[src/rtl/timer_irq_src_if.sv]
`default_nettype none
// ============================================================================
// Module    : timer_irq_src_if
// Purpose   : Register-bus bundle between the system bridge and the
//             timer_irq_src countdown timer.
// Signals   : addr  - word offset (0=CTRL, 1=PRESET, 2=COUNT, 3=unmapped)
//             we    - write enable, write commits at the rising clock edge
//             din   - write data
//             dout  - combinational read data for addr
//             irq   - interrupt request to the CPU
// Modports  : master - bridge / CPU side, drives addr/we/din
//             slave  - timer side, drives dout/irq
// Revision  : 1.0 - initial release
// ============================================================================
interface timer_irq_src_if #(
   parameter int DW = 32
);
   logic [1:0]    addr;
   logic          we;
   logic [DW-1:0] din;
   logic [DW-1:0] dout;
   logic          irq;

   modport master (
      output addr,
      output we,
      output din,
      input  dout,
      input  irq
   );

   modport slave (
      input  addr,
      input  we,
      input  din,
      output dout,
      output irq
   );
endinterface
`default_nettype wire

[src/rtl/timer_irq_src.sv]
`default_nettype none
// ============================================================================
// Module    : timer_irq_src
// Purpose   : Memory-mapped countdown timer driving the CPU interrupt line.
//             One-shot and periodic auto-reload modes with an interrupt mask.
// Ports     : clk    - system clock, all state changes on the rising edge
//             reset  - asynchronous, active-high reset
//             bus    - timer_irq_src_if.slave register bus
//                      (addr, we, din -> in; dout, irq -> out)
// Registers : 0 CTRL   [0] EN, [2:1] MODE (01 periodic, else one-shot),
//                      [3] IM (1 = unmasked); bits 31:4 read 0
//             1 PRESET reload value, read/write
//             2 COUNT  current count, read-only
//             3 unmapped, reads 0, writes ignored
// Revision  : 1.0 - initial release
// ============================================================================
module timer_irq_src #(
   parameter int DW = 32
) (
   input  wire logic     clk,
   input  wire logic     reset,
   timer_irq_src_if.slave bus
);

   // -------------------------------------------------------------------------
   // Constants
   // -------------------------------------------------------------------------
   localparam logic [1:0] c_st_idle = 2'd0;
   localparam logic [1:0] c_st_load = 2'd1;
   localparam logic [1:0] c_st_cnt  = 2'd2;
   localparam logic [1:0] c_st_int  = 2'd3;

   localparam logic [1:0] c_addr_ctrl   = 2'd0;
   localparam logic [1:0] c_addr_preset = 2'd1;
   localparam logic [1:0] c_addr_count  = 2'd2;

   localparam logic [1:0] c_mode_periodic = 2'b01;

   localparam logic [DW-1:0] c_one = {{(DW-1){1'b0}}, 1'b1};

   // -------------------------------------------------------------------------
   // State
   // -------------------------------------------------------------------------
   logic [1:0]    r_state;
   logic [1:0]    w_state_nxt;
   logic [3:0]    r_ctrl;
   logic [DW-1:0] r_preset;
   logic [DW-1:0] r_count;
   logic          r_irq_flag;

   // -------------------------------------------------------------------------
   // Decoded control fields and bus write strobes
   // -------------------------------------------------------------------------
   logic w_en;
   logic w_periodic;
   logic w_im;
   logic w_wr_ctrl;
   logic w_wr_preset;
   logic w_cnt_le1;

   assign w_en        = r_ctrl[0];
   assign w_periodic  = (r_ctrl[2:1] == c_mode_periodic);
   assign w_im        = r_ctrl[3];
   assign w_wr_ctrl   = bus.we && (bus.addr == c_addr_ctrl);
   assign w_wr_preset = bus.we && (bus.addr == c_addr_preset);
   // A count of 0 (PRESET=0) expires exactly like 1, so no wrap is possible.
   assign w_cnt_le1   = (r_count <= c_one);

   // -------------------------------------------------------------------------
   // FSM: state register
   // -------------------------------------------------------------------------
   always_ff @(posedge clk or posedge reset) begin
      if (reset) begin
         r_state <= c_st_idle;
      end else begin
         r_state <= w_state_nxt;
      end
   end

   // -------------------------------------------------------------------------
   // FSM: next-state logic. Decisions use the pre-edge CTRL value, so a CTRL
   // write landing on the same edge is only seen one cycle later.
   // -------------------------------------------------------------------------
   always_comb begin
      w_state_nxt = r_state;
      case (r_state)
         c_st_idle: begin
            if (w_en) begin
               w_state_nxt = c_st_load;
            end
         end
         c_st_load: begin
            w_state_nxt = c_st_cnt;
         end
         c_st_cnt: begin
            if (!w_en) begin
               w_state_nxt = c_st_idle;
            end else if (w_cnt_le1) begin
               w_state_nxt = c_st_int;
            end
         end
         c_st_int: begin
            // Periodic mode reloads unless software has dropped EN meanwhile.
            if (w_periodic && w_en) begin
               w_state_nxt = c_st_load;
            end else begin
               w_state_nxt = c_st_idle;
            end
         end
         default: begin
            w_state_nxt = c_st_idle;
         end
      endcase
   end

   // -------------------------------------------------------------------------
   // FSM: output decode
   // -------------------------------------------------------------------------
   logic w_load;          // copy PRESET into COUNT
   logic w_dec;           // decrement COUNT
   logic w_fire;          // COUNT expired: zero it and raise the flag
   logic w_oneshot_done;  // one-shot expiry: auto-clear EN
   logic w_period_done;   // periodic expiry: drop the flag after one cycle

   always_comb begin
      w_load         = 1'b0;
      w_dec          = 1'b0;
      w_fire         = 1'b0;
      w_oneshot_done = 1'b0;
      w_period_done  = 1'b0;
      case (r_state)
         c_st_load: begin
            w_load = 1'b1;
         end
         c_st_cnt: begin
            if (w_en) begin
               w_fire = w_cnt_le1;
               w_dec  = !w_cnt_le1;
            end
         end
         c_st_int: begin
            w_oneshot_done = !w_periodic;
            w_period_done  = w_periodic;
         end
         default: begin
         end
      endcase
   end

   // -------------------------------------------------------------------------
   // CTRL: a software write takes priority over the one-shot EN auto-clear,
   // so re-arming on the expiry edge is never lost.
   // -------------------------------------------------------------------------
   always_ff @(posedge clk or posedge reset) begin
      if (reset) begin
         r_ctrl <= 4'd0;
      end else if (w_wr_ctrl) begin
         r_ctrl <= bus.din[3:0];
      end else if (w_oneshot_done) begin
         r_ctrl[0] <= 1'b0;
      end
   end

   // -------------------------------------------------------------------------
   // PRESET: only sampled at LOAD, so updates mid-count affect the next reload.
   // -------------------------------------------------------------------------
   always_ff @(posedge clk or posedge reset) begin
      if (reset) begin
         r_preset <= '0;
      end else if (w_wr_preset) begin
         r_preset <= bus.din;
      end
   end

   // -------------------------------------------------------------------------
   // COUNT: read-only from the bus; holds in IDLE and INT.
   // -------------------------------------------------------------------------
   always_ff @(posedge clk or posedge reset) begin
      if (reset) begin
         r_count <= '0;
      end else if (w_load) begin
         r_count <= r_preset;
      end else if (w_fire) begin
         r_count <= '0;
      end else if (w_dec) begin
         r_count <= r_count - c_one;
      end
   end

   // -------------------------------------------------------------------------
   // Interrupt flag: set on expiry; a CTRL or PRESET write acknowledges it;
   // in periodic mode it self-clears after a single cycle.
   // -------------------------------------------------------------------------
   always_ff @(posedge clk or posedge reset) begin
      if (reset) begin
         r_irq_flag <= 1'b0;
      end else if (w_fire) begin
         r_irq_flag <= 1'b1;
      end else if (w_wr_ctrl || w_wr_preset || w_period_done) begin
         r_irq_flag <= 1'b0;
      end
   end

   assign bus.irq = r_irq_flag & w_im;

   // -------------------------------------------------------------------------
   // Read mux: purely combinational, no side effects.
   // -------------------------------------------------------------------------
   always_comb begin
      bus.dout = '0;
      case (bus.addr)
         c_addr_ctrl:   bus.dout[3:0] = r_ctrl;
         c_addr_preset: bus.dout      = r_preset;
         c_addr_count:  bus.dout      = r_count;
         default:       bus.dout      = '0;
      endcase
   end

endmodule
`default_nettype wire

[src/flat_wrapper.sv]
// flat-port wrapper written by rule: the top's interface ports become plain ports
module timer_irq_src_flat 
#(
   parameter int DW = 32
)
  (clk, reset, bus_addr, bus_we, bus_din, bus_dout, bus_irq);
  timer_irq_src_if #(.DW(DW)) bus_i ();
  input  wire logic clk;
  input  wire logic reset;
  input wire logic [$bits(bus_i.addr)-1:0] bus_addr;
  input wire logic [$bits(bus_i.we)-1:0] bus_we;
  input wire logic [$bits(bus_i.din)-1:0] bus_din;
  output wire logic [$bits(bus_i.dout)-1:0] bus_dout;
  output wire logic [$bits(bus_i.irq)-1:0] bus_irq;
  assign bus_i.addr = bus_addr;
  assign bus_i.we = bus_we;
  assign bus_i.din = bus_din;
  assign bus_dout = bus_i.dout;
  assign bus_irq = bus_i.irq;
  timer_irq_src #(.DW(DW)) u_core (.clk(clk), .reset(reset), .bus(bus_i));
endmodule
[config.mk]
export PLATFORM = asap7
export DESIGN_NAME = timer_irq_src_flat
export DESIGN_NICKNAME = d
export VERILOG_FILES = /design/src/rtl/timer_irq_src_if.sv /design/src/rtl/timer_irq_src.sv /design/src/flat_wrapper.sv
export SDC_FILE = /design/constraint.sdc
export NUM_CORES = 1
export LEC_CHECK = 0
export BUFFER_PORTS_ARGS = -buffer_cell BUFx2_ASAP7_75t_R
export CAP_MARGIN = 5
export CORE_UTILIZATION = 30
export CORNER = BC
export DETAILED_ROUTE_END_ITERATION = 12
export GPL_ROUTABILITY_DRIVEN = 0
export GPL_TIMING_DRIVEN = 0
export SLEW_MARGIN = 20
export SYNTH_ARGS = -nofsm -noshare
export SYNTH_HDL_FRONTEND = slang
export SYNTH_SLANG_ARGS = --single-unit
[constraint.sdc]
# times in ps, capacitances in fF
create_clock -name clk -period 420 [get_ports clk]
set_clock_uncertainty 15 [all_clocks]
set_input_delay 21 -clock clk [delete_from_list [all_inputs] [get_ports clk]]
set_output_delay 21 -clock clk [all_outputs]
set_load 5 [all_outputs]
==> metrics.yaml, run 1 <==
final_layout:
  area_delta_synth_final_pct: 32.1
  drive_gt1_share_pct: 46.6
  nets: 744
  final_cell_mix: "201 x BUFx2, 71 x DFFASRHQNx1, 71 x TIEHIx1"
  diodes: 0
  stdcell_area_um2: 88.5
  nFillCells: 1153
  final_common_cell: "BUFx2"
  fin_cells: 821
floorplan:
  coreArea_um2: 221
  dieArea_um2: 287
  die_w_um: 16.9
  fp-row-count: 55
  start_util_pct: 30.3
  die_h_um: 16.9
  ios: 70
synthesis:
  synth-seq-cells: 71
  synth_cell_types: 41
  synthesis.area_um2: 67.0
  avgSynthCellArea_um2: 0.149
  synthCells: 449
  yosysWarnings: 1
  yosysSeqAreaShare_pct: 40.2
place:
  place_inst: 699
  io_buffers: 68
  postPlaceCellArea_um2: 78.8
  dp_hpwl_mm: 1.25
worst_hold_path:
  hold_path_depth: 5
  hold_class: "input port to flip-flop"
  hold_start: "bus_din[25]"
  holdPathEnd: "u_core.r_preset[25]"
routing:
  wire_per_inst_um: 2.13
  route.detailed.drc: 0
  m3_length_um: 885
  drtIter0Drc: 112
  routed_via_density: 6.76
  wl_m4_um: 158
  routedLengthm2_um: 652
  ant_nets: 0
  drtPass1Iterations: 4
  dr_total_vias: 5549
  finalWirelength_mm: 1.75
  highest_layer: "M5"
clocking:
  cts-resized-gates: 0
  clock-root-buffer: "BUFx4"
  htreeDepth: 3
  clock-sinks: 71
  cts_tree: "done"
  numCtsBuffers: 9
  clkLatencyLatePin_ps: 49
  clk_pin_slew_worst_paths_ps: 19
  cts_buffer_depth: 2
grt:
  grt_use_total_pct: 7.54
  grt_pass1_wl_mm: 2.73
  grt_start_max_net_pins: 30
  overflow: 0
  grt_pass1_vias: 5382
status:
  status: "finished, final reports clean"
run:
  drv_cap: 0
pwr:
  ir_drop_mv: 3.27
  p_leak_nw: 44.8
  p_per_area_nw_per_um2: 15800
critical_path:
  cp_max_fo: 10
  r2r_cells: 6
  worst_path_max_delay_cell: "DFFASRHQNx1"
  reg2reg_from: "u_core.r_state[0]"
  worstSetupPathType: "flip-flop to flip-flop"
  reg2reg_slack_ps: 171
  worstPathArrival_ps: 270
  reg2reg_to: "u_core.r_count[25]"
  cpMostUsedCell: "BUFx2"
  worstSetupStartpointType: "flip-flop"
  slowest_delay_ps: 53
  critPathRequiredTime_ps: 441
  crit_path_cell_trace: "INVx1, NAND2x1, BUFx2, BUFx2, NOR2x1, AO31x2"
  end_kind: "flip-flop"
timing:
  final.setup.tns_ps: 0
  hold_violations: 0
  finalCriticalPeriod_ps: 249
  finalSetupViolCount: 0
  layout_worst_path_cycle_share_pct: 59.3
  maxSlewViolCount: 0
  rsz0062_at_grt: "no"
  max_freq_ghz: 4.01
  slew_headroom_pct: 79.2
  worst_pin_slew_ps: 66.5
## cells in the mapped netlist, drive strengths merged
library cell	n	area [um2]
DFFASRHQN	71	26.9
OA21	44	4.49
OAI22	41	5.98
BUF	39	3.53
NAND2	39	3.41
INV	35	1.53
AND3	23	2.13
AND4	20	2.10
AND2	19	1.78
AO21	15	1.31
OR3	15	1.31
XNOR2	13	2.10
NOR2	10	0.933
AO32	9	1.05
AND5	8	1.28
NAND3	8	1.41
AO221	7	1.02
OA211	6	0.700
OAI21	6	0.700
AOI211	5	0.875
AO31	4	0.933
OR2	3	0.262
AO22	2	0.262
AOI21	1	0.117
AOI22	1	0.146
NOR3	1	0.160
OA22	1	0.146
OA31	1	0.219
OR4	1	0.102
TIEHI	1	0.0437
## routing by layer
metal  up-vias  global-route usage, %
M7           -                      0
M6           0                      0
M5           0                   2.04
M4          59                   1.97
M3         354                   15.8
M2        3070                   16.9
M1        2066                      -
## flip-flops by register name, indices dropped and copies added (netlist names)
register and cells:
u_core.r_count 32, u_core.r_ctrl 4, u_core.r_irq_flag 1, u_core.r_preset 32, u_core.r_state 2
## timing repair
item,in CTS,in global routing
setup buffers,0,0
endpoints found under the hold margin,57,0
hold buffers,107,0
endpoints found under the setup margin,0,0
## metrics by stage
step                power, mW  utilization (%)  hold slack, ps  worst slack, ps
floorplan                1.05                -            10.9              201
global placement         1.16             35.3            22.5              177
detailed placement       1.17             35.6            22.5              174
CTS                      1.39             40.0            4.60              173
global route             1.44             40.0            3.77              166
finish                   1.40             40.0            5.49              171
## worst max-delay path: cells and delay by family, from the launching register on
kind	cells	cell delay (ps)
compound gates	1	20
buf+inv	3	111
flops	1	53
simple gates	2	31
## cell type report
cell class	instances	area (um2)	share of cell area, %
Multi-Input combinational cell	303	34.9	39.5
Sequential cell	71	26.9	30.4
Timing Repair Buffer	177	13.4	15.1
Buffer	39	3.53	3.99
Tap cell	110	3.21	3.63
Tie cell	71	3.11	3.51
Clock buffer	13	1.68	1.90
Inverter	35	1.55	1.75
Clock inverter	2	0.146	0.165
## logic make-up (layout without fill, tap and decap cells)
group / count (synthesis) / after routing / share of synthesized area, %
other cells: 1 / 71 / 0.0653
buf+inv: 74 / 266 / 7.56
flops: 71 / 71 / 40.2
simple gates: 147 / 147 / 22.2
xor+xnor: 13 / 13 / 3.14
compound gates: 143 / 143 / 26.8
## where the power goes
part	switching (mW)	internal, mW
clock network	0.0931	0.101
logic	0.363	0.349
registers	0.119	0.370
## worst max path at each step
| stage | endpoint | depth (start not counted) | from |
|---|---|---|---|
| 2_1_floorplan | u_core.r_count[15] | 5 | u_core.r_count[5] |
| 3_3_place_gp | u_core.r_count[25] | 6 | u_core.r_state[0] |
| 3_5_place_dp | u_core.r_count[19] | 6 | u_core.r_state[0] |
| 4_1_cts | u_core.r_count[19] | 6 | u_core.r_state[0] |
| 5_1_grt | u_core.r_count[25] | 6 | u_core.r_state[0] |
| 6_report | u_core.r_count[25] | 6 | u_core.r_state[0] |
No activity file was read; power rests on OpenSTA's default activity.
==> run 2, diff against run 1 <==
Settings changed: ABC_AREA set to 1.
Clock period 420 ps to 261 ps, I/O delays scaled along.
==> run 2 against run 1 <==
  * Hold slack worse by 1.5 ps
  * Synthesized cell count is 8.2% higher
  * Clock-buffer cell count grew 1
  * Flip-flop and latch count did not move
  * Fmax up 6.3%
  * Critical path type unchanged
  * Routed wire length shrank 2.9%
  * Synthesized area grew 0.41%
  * Core utilization rose by 0.059 points
  * Design area rose by 0.15%
  * Critical path depth increased by 4
==> metrics.yaml, run 2 <==
timing:
  max_freq_ghz: 4.27
  worst_pin_slew_ps: 64.2
  holdWs_ps: 4.00
  rsz0062_at_grt: "no"
  finalCriticalPeriod_ps: 234
  finalSetupViolCount: 0
  maxSlewViolCount: 0
  slew_headroom_pct: 79.9
  final.setup.tns_ps: 0
  layout_worst_path_cycle_share_pct: 89.7
  hold_violations: 0
synthesis:
  synthAdderAreaFrac_pct: 0
  yosys.area_share.simple_pct: 20.4
  synthesis.area_um2: 67.2
  synth_top_area_share_pct: 40.0
  synth_compound_area_share_pct: 25.0
  synth_common_cells: "75 x INVx1, 71 x DFFASRHQNx1, 55 x AO21x1"
  avgSynthCellArea_um2: 0.138
  ys_async_sr_fraction_pct: 100
  synth_area_leaders: "DFFASRHQNx1 40%, AO21x1 7.2%, AO22x1 6.1%, AND3x1 5.3%, INVx1 4.9%"
  yosysSeqAreaShare_pct: 40.0
  synth_comb_area_leader: "compound AO/OA/AOI/OAI gates"
  synthFlopType: "DFFASRHQNx1"
  synth_cell_types: 37
  yosysMostFrequentCell: "INVx1"
  yosysWarnings: 1
  synthCells: 486
  yosysTopAreaCell: "DFFASRHQNx1"
  yosys.area_share.xor_xnor_pct: 5.29
  synth-seq-cells: 71
clocking:
  clkLatencyLatePin_ps: 48
  htreeDepth: 3
  clk_pin_slew_worst_paths_ps: 16
  cts_buffer_depth: 2
  clock-root-buffer: "BUFx4"
  cts_tree: "done"
  cts_setup_buffers: 0
  numCtsBuffers: 9
  clock-sinks: 71
  cts-resized-gates: 0
critical_path:
  end_kind: "flip-flop"
  worstPathArrival_ps: 252
  cpMostUsedCell: "NOR2x2"
  worstSetupPathType: "flip-flop to flip-flop"
  reg2reg_from: "u_core.r_count[24]"
  crit_path_cell_trace: "NAND2x2, NOR2x2, NAND2x1, NOR2x2, INVx4, NOR2x2, AOI21x1, BUFx6f, OAI21x1, OAI21x1"
  worst_path_max_delay_cell: "DFFASRHQNx1"
  crit_family: "simple AND/OR/NAND/NOR gates"
  cp_max_fo: 10
  r2r_cells: 10
  reg2reg_to: "u_core.r_count[30]"
  worstSetupStartpointType: "flip-flop"
  slowest_delay_ps: 61
  timing.critical_path.buf_inv: 2
  reg2reg_slack_ps: 27
  critPathRequiredTime_ps: 279
floorplan:
  die_h_um: 17.0
  start_util_pct: 30.4
  dieArea_um2: 288
  ios: 70
  fp-row-count: 55
  coreArea_um2: 221
  die_w_um: 17.0
final_layout:
  regArea_um2: 26.9
  fin_cells: 858
  utilization_pct: 40.0
  multiInputGateArea_um2: 34.1
  final_cell_mix: "204 x BUFx2, 74 x INVx1, 71 x DFFASRHQNx1, 71 x TIEHIx1, 55 x AO21x1"
  drive_gt1_share_pct: 38.9
  nets: 782
  diodes: 0
  reg_top3: "u_core.r_count: 32 flops, u_core.r_preset: 32 flops, u_core.r_ctrl: 4 flops"
  nFillCells: 1130
  final_common_cell: "BUFx2"
  area_delta_synth_final_pct: 31.8
grt:
  grt_start_max_net_pins: 28
  grt_pass1_wl_mm: 2.69
  overflow: 0
  grt_use_total_pct: 7.47
  grt_pass1_vias: 5367
pwr:
  combPwrFrac_pct: 55.5
  p_leak_nw: 43.6
  ir_drop_mv: 5.41
  power.switching_mw: 0.956
  p_sw_share_pct: 44.2
  pwr-share-clk_pct: 13.4
  p_per_area_nw_per_um2: 24400
  pwr-share-seq_pct: 31.1
  intPower_mw: 1.21
routing:
  drtIter0Drc: 72
  ant_nets: 0
  drtPass1Iterations: 4
  wire_per_inst_um: 1.98
  routed_via_density: 6.45
  finalWirelength_mm: 1.70
  route.detailed.drc: 0
  dr_total_vias: 5535
place:
  place_inst: 736
  io_buffers: 68
  dp_hpwl_mm: 1.24
worst_hold_path:
  hold_class: "input port to async pin"
status:
  status: "finished, final reports clean"
run:
  drv_cap: 0
## run 2: area by class of cell
cell class              instances  share of cell area, %
clock buffers                  14                   1.81
plain buffers                  30                   2.78
flip-flops and latches         71                   30.4
multi-input cells             303                   38.5
repair buffers                178                   15.2
inverters                      81                   4.18
well taps                     110                   3.62
tie cells                      71                   3.51
## run 2: per-layer routing
metal	vias up	routed length [um]	GRT usage [%]
M4	55	129	1.75
M6	0	0	0
M2	3098	664	17.1
M1	2088	-	-
M7	-	0	0
M5	0	44	1.94
M3	294	859	15.5
## run 2: kinds of logic after synthesis
| logic type | Yosys count |
|---|---|
| AND/OR/NAND/NOR | 133 |
| buffers and inverters | 111 |
| flip-flops | 71 |
| other | 1 |
| AO/OA/AOI/OAI | 148 |
| XOR/XNOR | 22 |
## run 2: power groups by stage
stage          sequential, mW  combinational (mW)  clock (mW)
2_1_floorplan           0.667                1.00           0
3_3_place_gp            0.682                1.15           0
3_5_place_dp            0.682                1.16           0
4_1_cts                 0.673                1.20       0.289
5_1_grt                 0.683                1.25       0.303
6_report                0.673                1.20       0.289
## run 2: worst max-delay path by stage
stage	start	end	cells after the start	slack (ps)
3_5_place_dp	u_core.r_count[24]	u_core.r_count[25]	10	33
4_1_cts	u_core.r_count[24]	u_core.r_count[30]	10	29
2_1_floorplan	u_core.r_count[0]	u_core.r_count[29]	8	48
6_report	u_core.r_count[24]	u_core.r_count[30]	10	27
3_3_place_gp	u_core.r_count[24]	u_core.r_count[25]	10	34
5_1_grt	u_core.r_count[24]	u_core.r_count[30]	10	20
## run 2: tightest hold or removal path, cell delays in order
cell	delay [ps]
BUFx2	10
BUFx2	12
BUFx2	12
BUFx2	13
INVx2	10
BUFx16f	18
## run 2: per-stage QoR
stage / area, um2 / setup WS, ps / total power, mW
detailed placement: 79.1 / 33.0 / 1.84
floorplan: 70.3 / 48.3 / 1.67
global route: 88.6 / 19.6 / 2.24
global placement: 78.5 / 34.5 / 1.83
CTS: 88.6 / 28.6 / 2.16
finish: 88.6 / 26.8 / 2.16
## run 2: repair_timing
action / CTS / global route
setup endpoints to repair: 0 / 0
endpoints found under the hold margin: 81 / 0
hold buffers: 108 / 0
==> run 3, diff against run 2 <==
Settings changed: CTS_BUF_LIST set to BUFx8_ASAP7_75t_R BUFx16f_ASAP7_75t_R.
==> run 3 against run 2 <==
  * Combinational power barely moved
  * Routed wire length fell by 2.7%
  * Critical path depth did not move
  * Non-clock buffer count fell by 32
  * Design area fell by 2.4%
  * Critical path type unchanged
  * Largest power group unchanged
==> metrics.yaml, run 3 (same netlist as run 2, synthesis figures left out) <==
status:
  status: "finished, final reports clean"
clocking:
  clock-root-buffer: "BUFx8"
  clkLatencyLatePin_ps: 41
  clock-sinks: 71
  numCtsBuffers: 9
  cts_buffer_depth: 2
  htreeDepth: 3
  cts_tree: "done"
  clk_pin_slew_worst_paths_ps: 11
  cts_setup_buffers: 0
pwr:
  combPwrFrac_pct: 54.9
  ir_drop_mv: 5.91
  p_per_area_nw_per_um2: 25100
  power.switching_mw: 0.958
  total_power_mw: 2.17
  p_sw_share_pct: 44.1
  pwr-share-seq_pct: 31.1
  pwr-share-clk_pct: 14.1
  p_leak_nw: 41.9
  intPower_mw: 1.22
critical_path:
  crit_path_cell_trace: "NAND2x2, NOR2x2, NAND2x1, NOR2x2, INVx4, NOR2x2, AOI21x1, BUFx6f, OAI21x1, OAI21x1"
  timing.critical_path.buf_inv: 2
  worstPathArrival_ps: 244
  critPathRequiredTime_ps: 272
  r2r_cells: 10
  reg2reg_slack_ps: 28
  end_kind: "flip-flop"
  worstSetupPathType: "flip-flop to flip-flop"
  worstSetupStartpointType: "flip-flop"
  reg2reg_from: "u_core.r_count[24]"
  cp_max_fo: 10
  crit_family: "simple AND/OR/NAND/NOR gates"
  worst_path_max_delay_cell: "DFFASRHQNx1"
  reg2reg_to: "u_core.r_count[30]"
  cpMostUsedCell: "NOR2x2"
  slowest_delay_ps: 59
worst_hold_path:
  hold_start: "bus_din[31]"
  hold_class: "input port to flip-flop"
  holdPathEnd: "u_core.r_preset[31]"
  hold_path_depth: 5
final_layout:
  final_cell_mix: "169 x BUFx2, 77 x INVx1, 71 x DFFASRHQNx1, 71 x TIEHIx1, 55 x AO21x1"
  fin_cells: 826
  diodes: 0
  final_common_cell: "BUFx2"
  reg_top3: "u_core.r_count: 32 flops, u_core.r_preset: 32 flops, u_core.r_ctrl: 4 flops"
  drive_gt1_share_pct: 35.8
  area_delta_synth_final_pct: 28.6
  nets: 750
routing:
  route.detailed.drc: 0
  wire_per_inst_um: 2.00
  finalWirelength_mm: 1.65
  routedLengthm2_um: 646
  ant_nets: 0
  m3_length_um: 826
  drtIter0Drc: 70
  routed_via_density: 6.53
  dr_total_vias: 5394
  drtPass1Iterations: 4
  wl_m4_um: 133
grt:
  grt_pass1_vias: 5185
  grt_start_max_net_pins: 28
  grt_pass1_wl_mm: 2.62
  overflow: 0
  grt_use_total_pct: 7.29
timing:
  worst_pin_slew_ps: 64.7
  final.setup.tns_ps: 0
  rsz0062_at_grt: "no"
  finalCriticalPeriod_ps: 233
  hold_violations: 0
  finalSetupViolCount: 0
  layout_worst_path_cycle_share_pct: 89.2
  slew_headroom_pct: 79.8
  maxSlewViolCount: 0
  max_freq_ghz: 4.30
floorplan:
  ios: 70
  die_h_um: 17.0
  start_util_pct: 30.4
  fp-row-count: 55
  coreArea_um2: 221
  dieArea_um2: 288
  die_w_um: 17.0
run:
  drv_cap: 0
place:
  place_inst: 736
  io_buffers: 68
  dp_hpwl_mm: 1.24
## run 3: changes by cell type in the layout (fill, tap and decap cells not counted), sizes merged
cell / change
BUF: -37
INV: +5
## run 3: layer usage
layer	share of wire (%)	track usage, %	vias to the layer above
M2	39	17.0	3020
M4	8.1	1.64	53
M1	-	-	2024
M3	50	14.8	297
M7	0	0	-
M6	0	0	0
M5	2.8	2.04	0
## run 3: what timing repair did
action | CTS | global route
hold endpoints to repair | 55 | 0
gates resized for setup | 0 | 0
hold buffers | 76 | 0
## run 3: cell type report
| cell class | instances | area (um2) |
|---|---|---|
| fillers | 1107 | 135 |
| multi-input cells | 303 | 34.1 |
| flip-flops and latches | 71 | 26.9 |
| repair buffers | 146 | 11.1 |
| inverters | 81 | 3.70 |
| well taps | 110 | 3.21 |
| tie cells | 71 | 3.11 |
| plain buffers | 30 | 2.46 |
| clock buffers | 9 | 1.57 |
| clock inverters | 5 | 0.248 |
## run 3: power groups by stage
| stage | logic [mW] | registers, mW | clock network [mW] |
|---|---|---|---|
| 2_1_floorplan | 1.00 | 0.667 | 0 |
| 3_3_place_gp | 1.15 | 0.682 | 0 |
| 3_5_place_dp | 1.16 | 0.682 | 0 |
| 4_1_cts | 1.19 | 0.675 | 0.309 |
| 5_1_grt | 1.25 | 0.685 | 0.321 |
| 6_report | 1.19 | 0.675 | 0.306 |
## run 3: worst max path at each step
stage / start / endpoint / depth (start not counted)
detailed placement: u_core.r_count[24] / u_core.r_count[25] / 10
global placement: u_core.r_count[24] / u_core.r_count[25] / 10
CTS: u_core.r_count[24] / u_core.r_count[30] / 10
floorplan: u_core.r_count[0] / u_core.r_count[29] / 8
global route: u_core.r_count[24] / u_core.r_count[30] / 10
finish: u_core.r_count[24] / u_core.r_count[30] / 10
## run 3: tightest hold or removal path: stages
cell and delay (ps):
BUFx2 10, BUFx2 12, BUFx2 12, AND3x1 10, AO21x1 12
## run 3: through the flow
step | utilization, % | hold WS, ps | setup WS, ps | instance area [um2]
floorplan | - | 0.969 | 48.3 | 70.3
global placement | 35.4 | 14.5 | 34.5 | 78.5
detailed placement | 35.7 | 14.4 | 33.0 | 79.1
CTS | 39.1 | 1.05 | 30.1 | 86.5
global route | 39.1 | 1.02 | 20.8 | 86.5
finish | 39.1 | 2.74 | 28.2 | 86.5
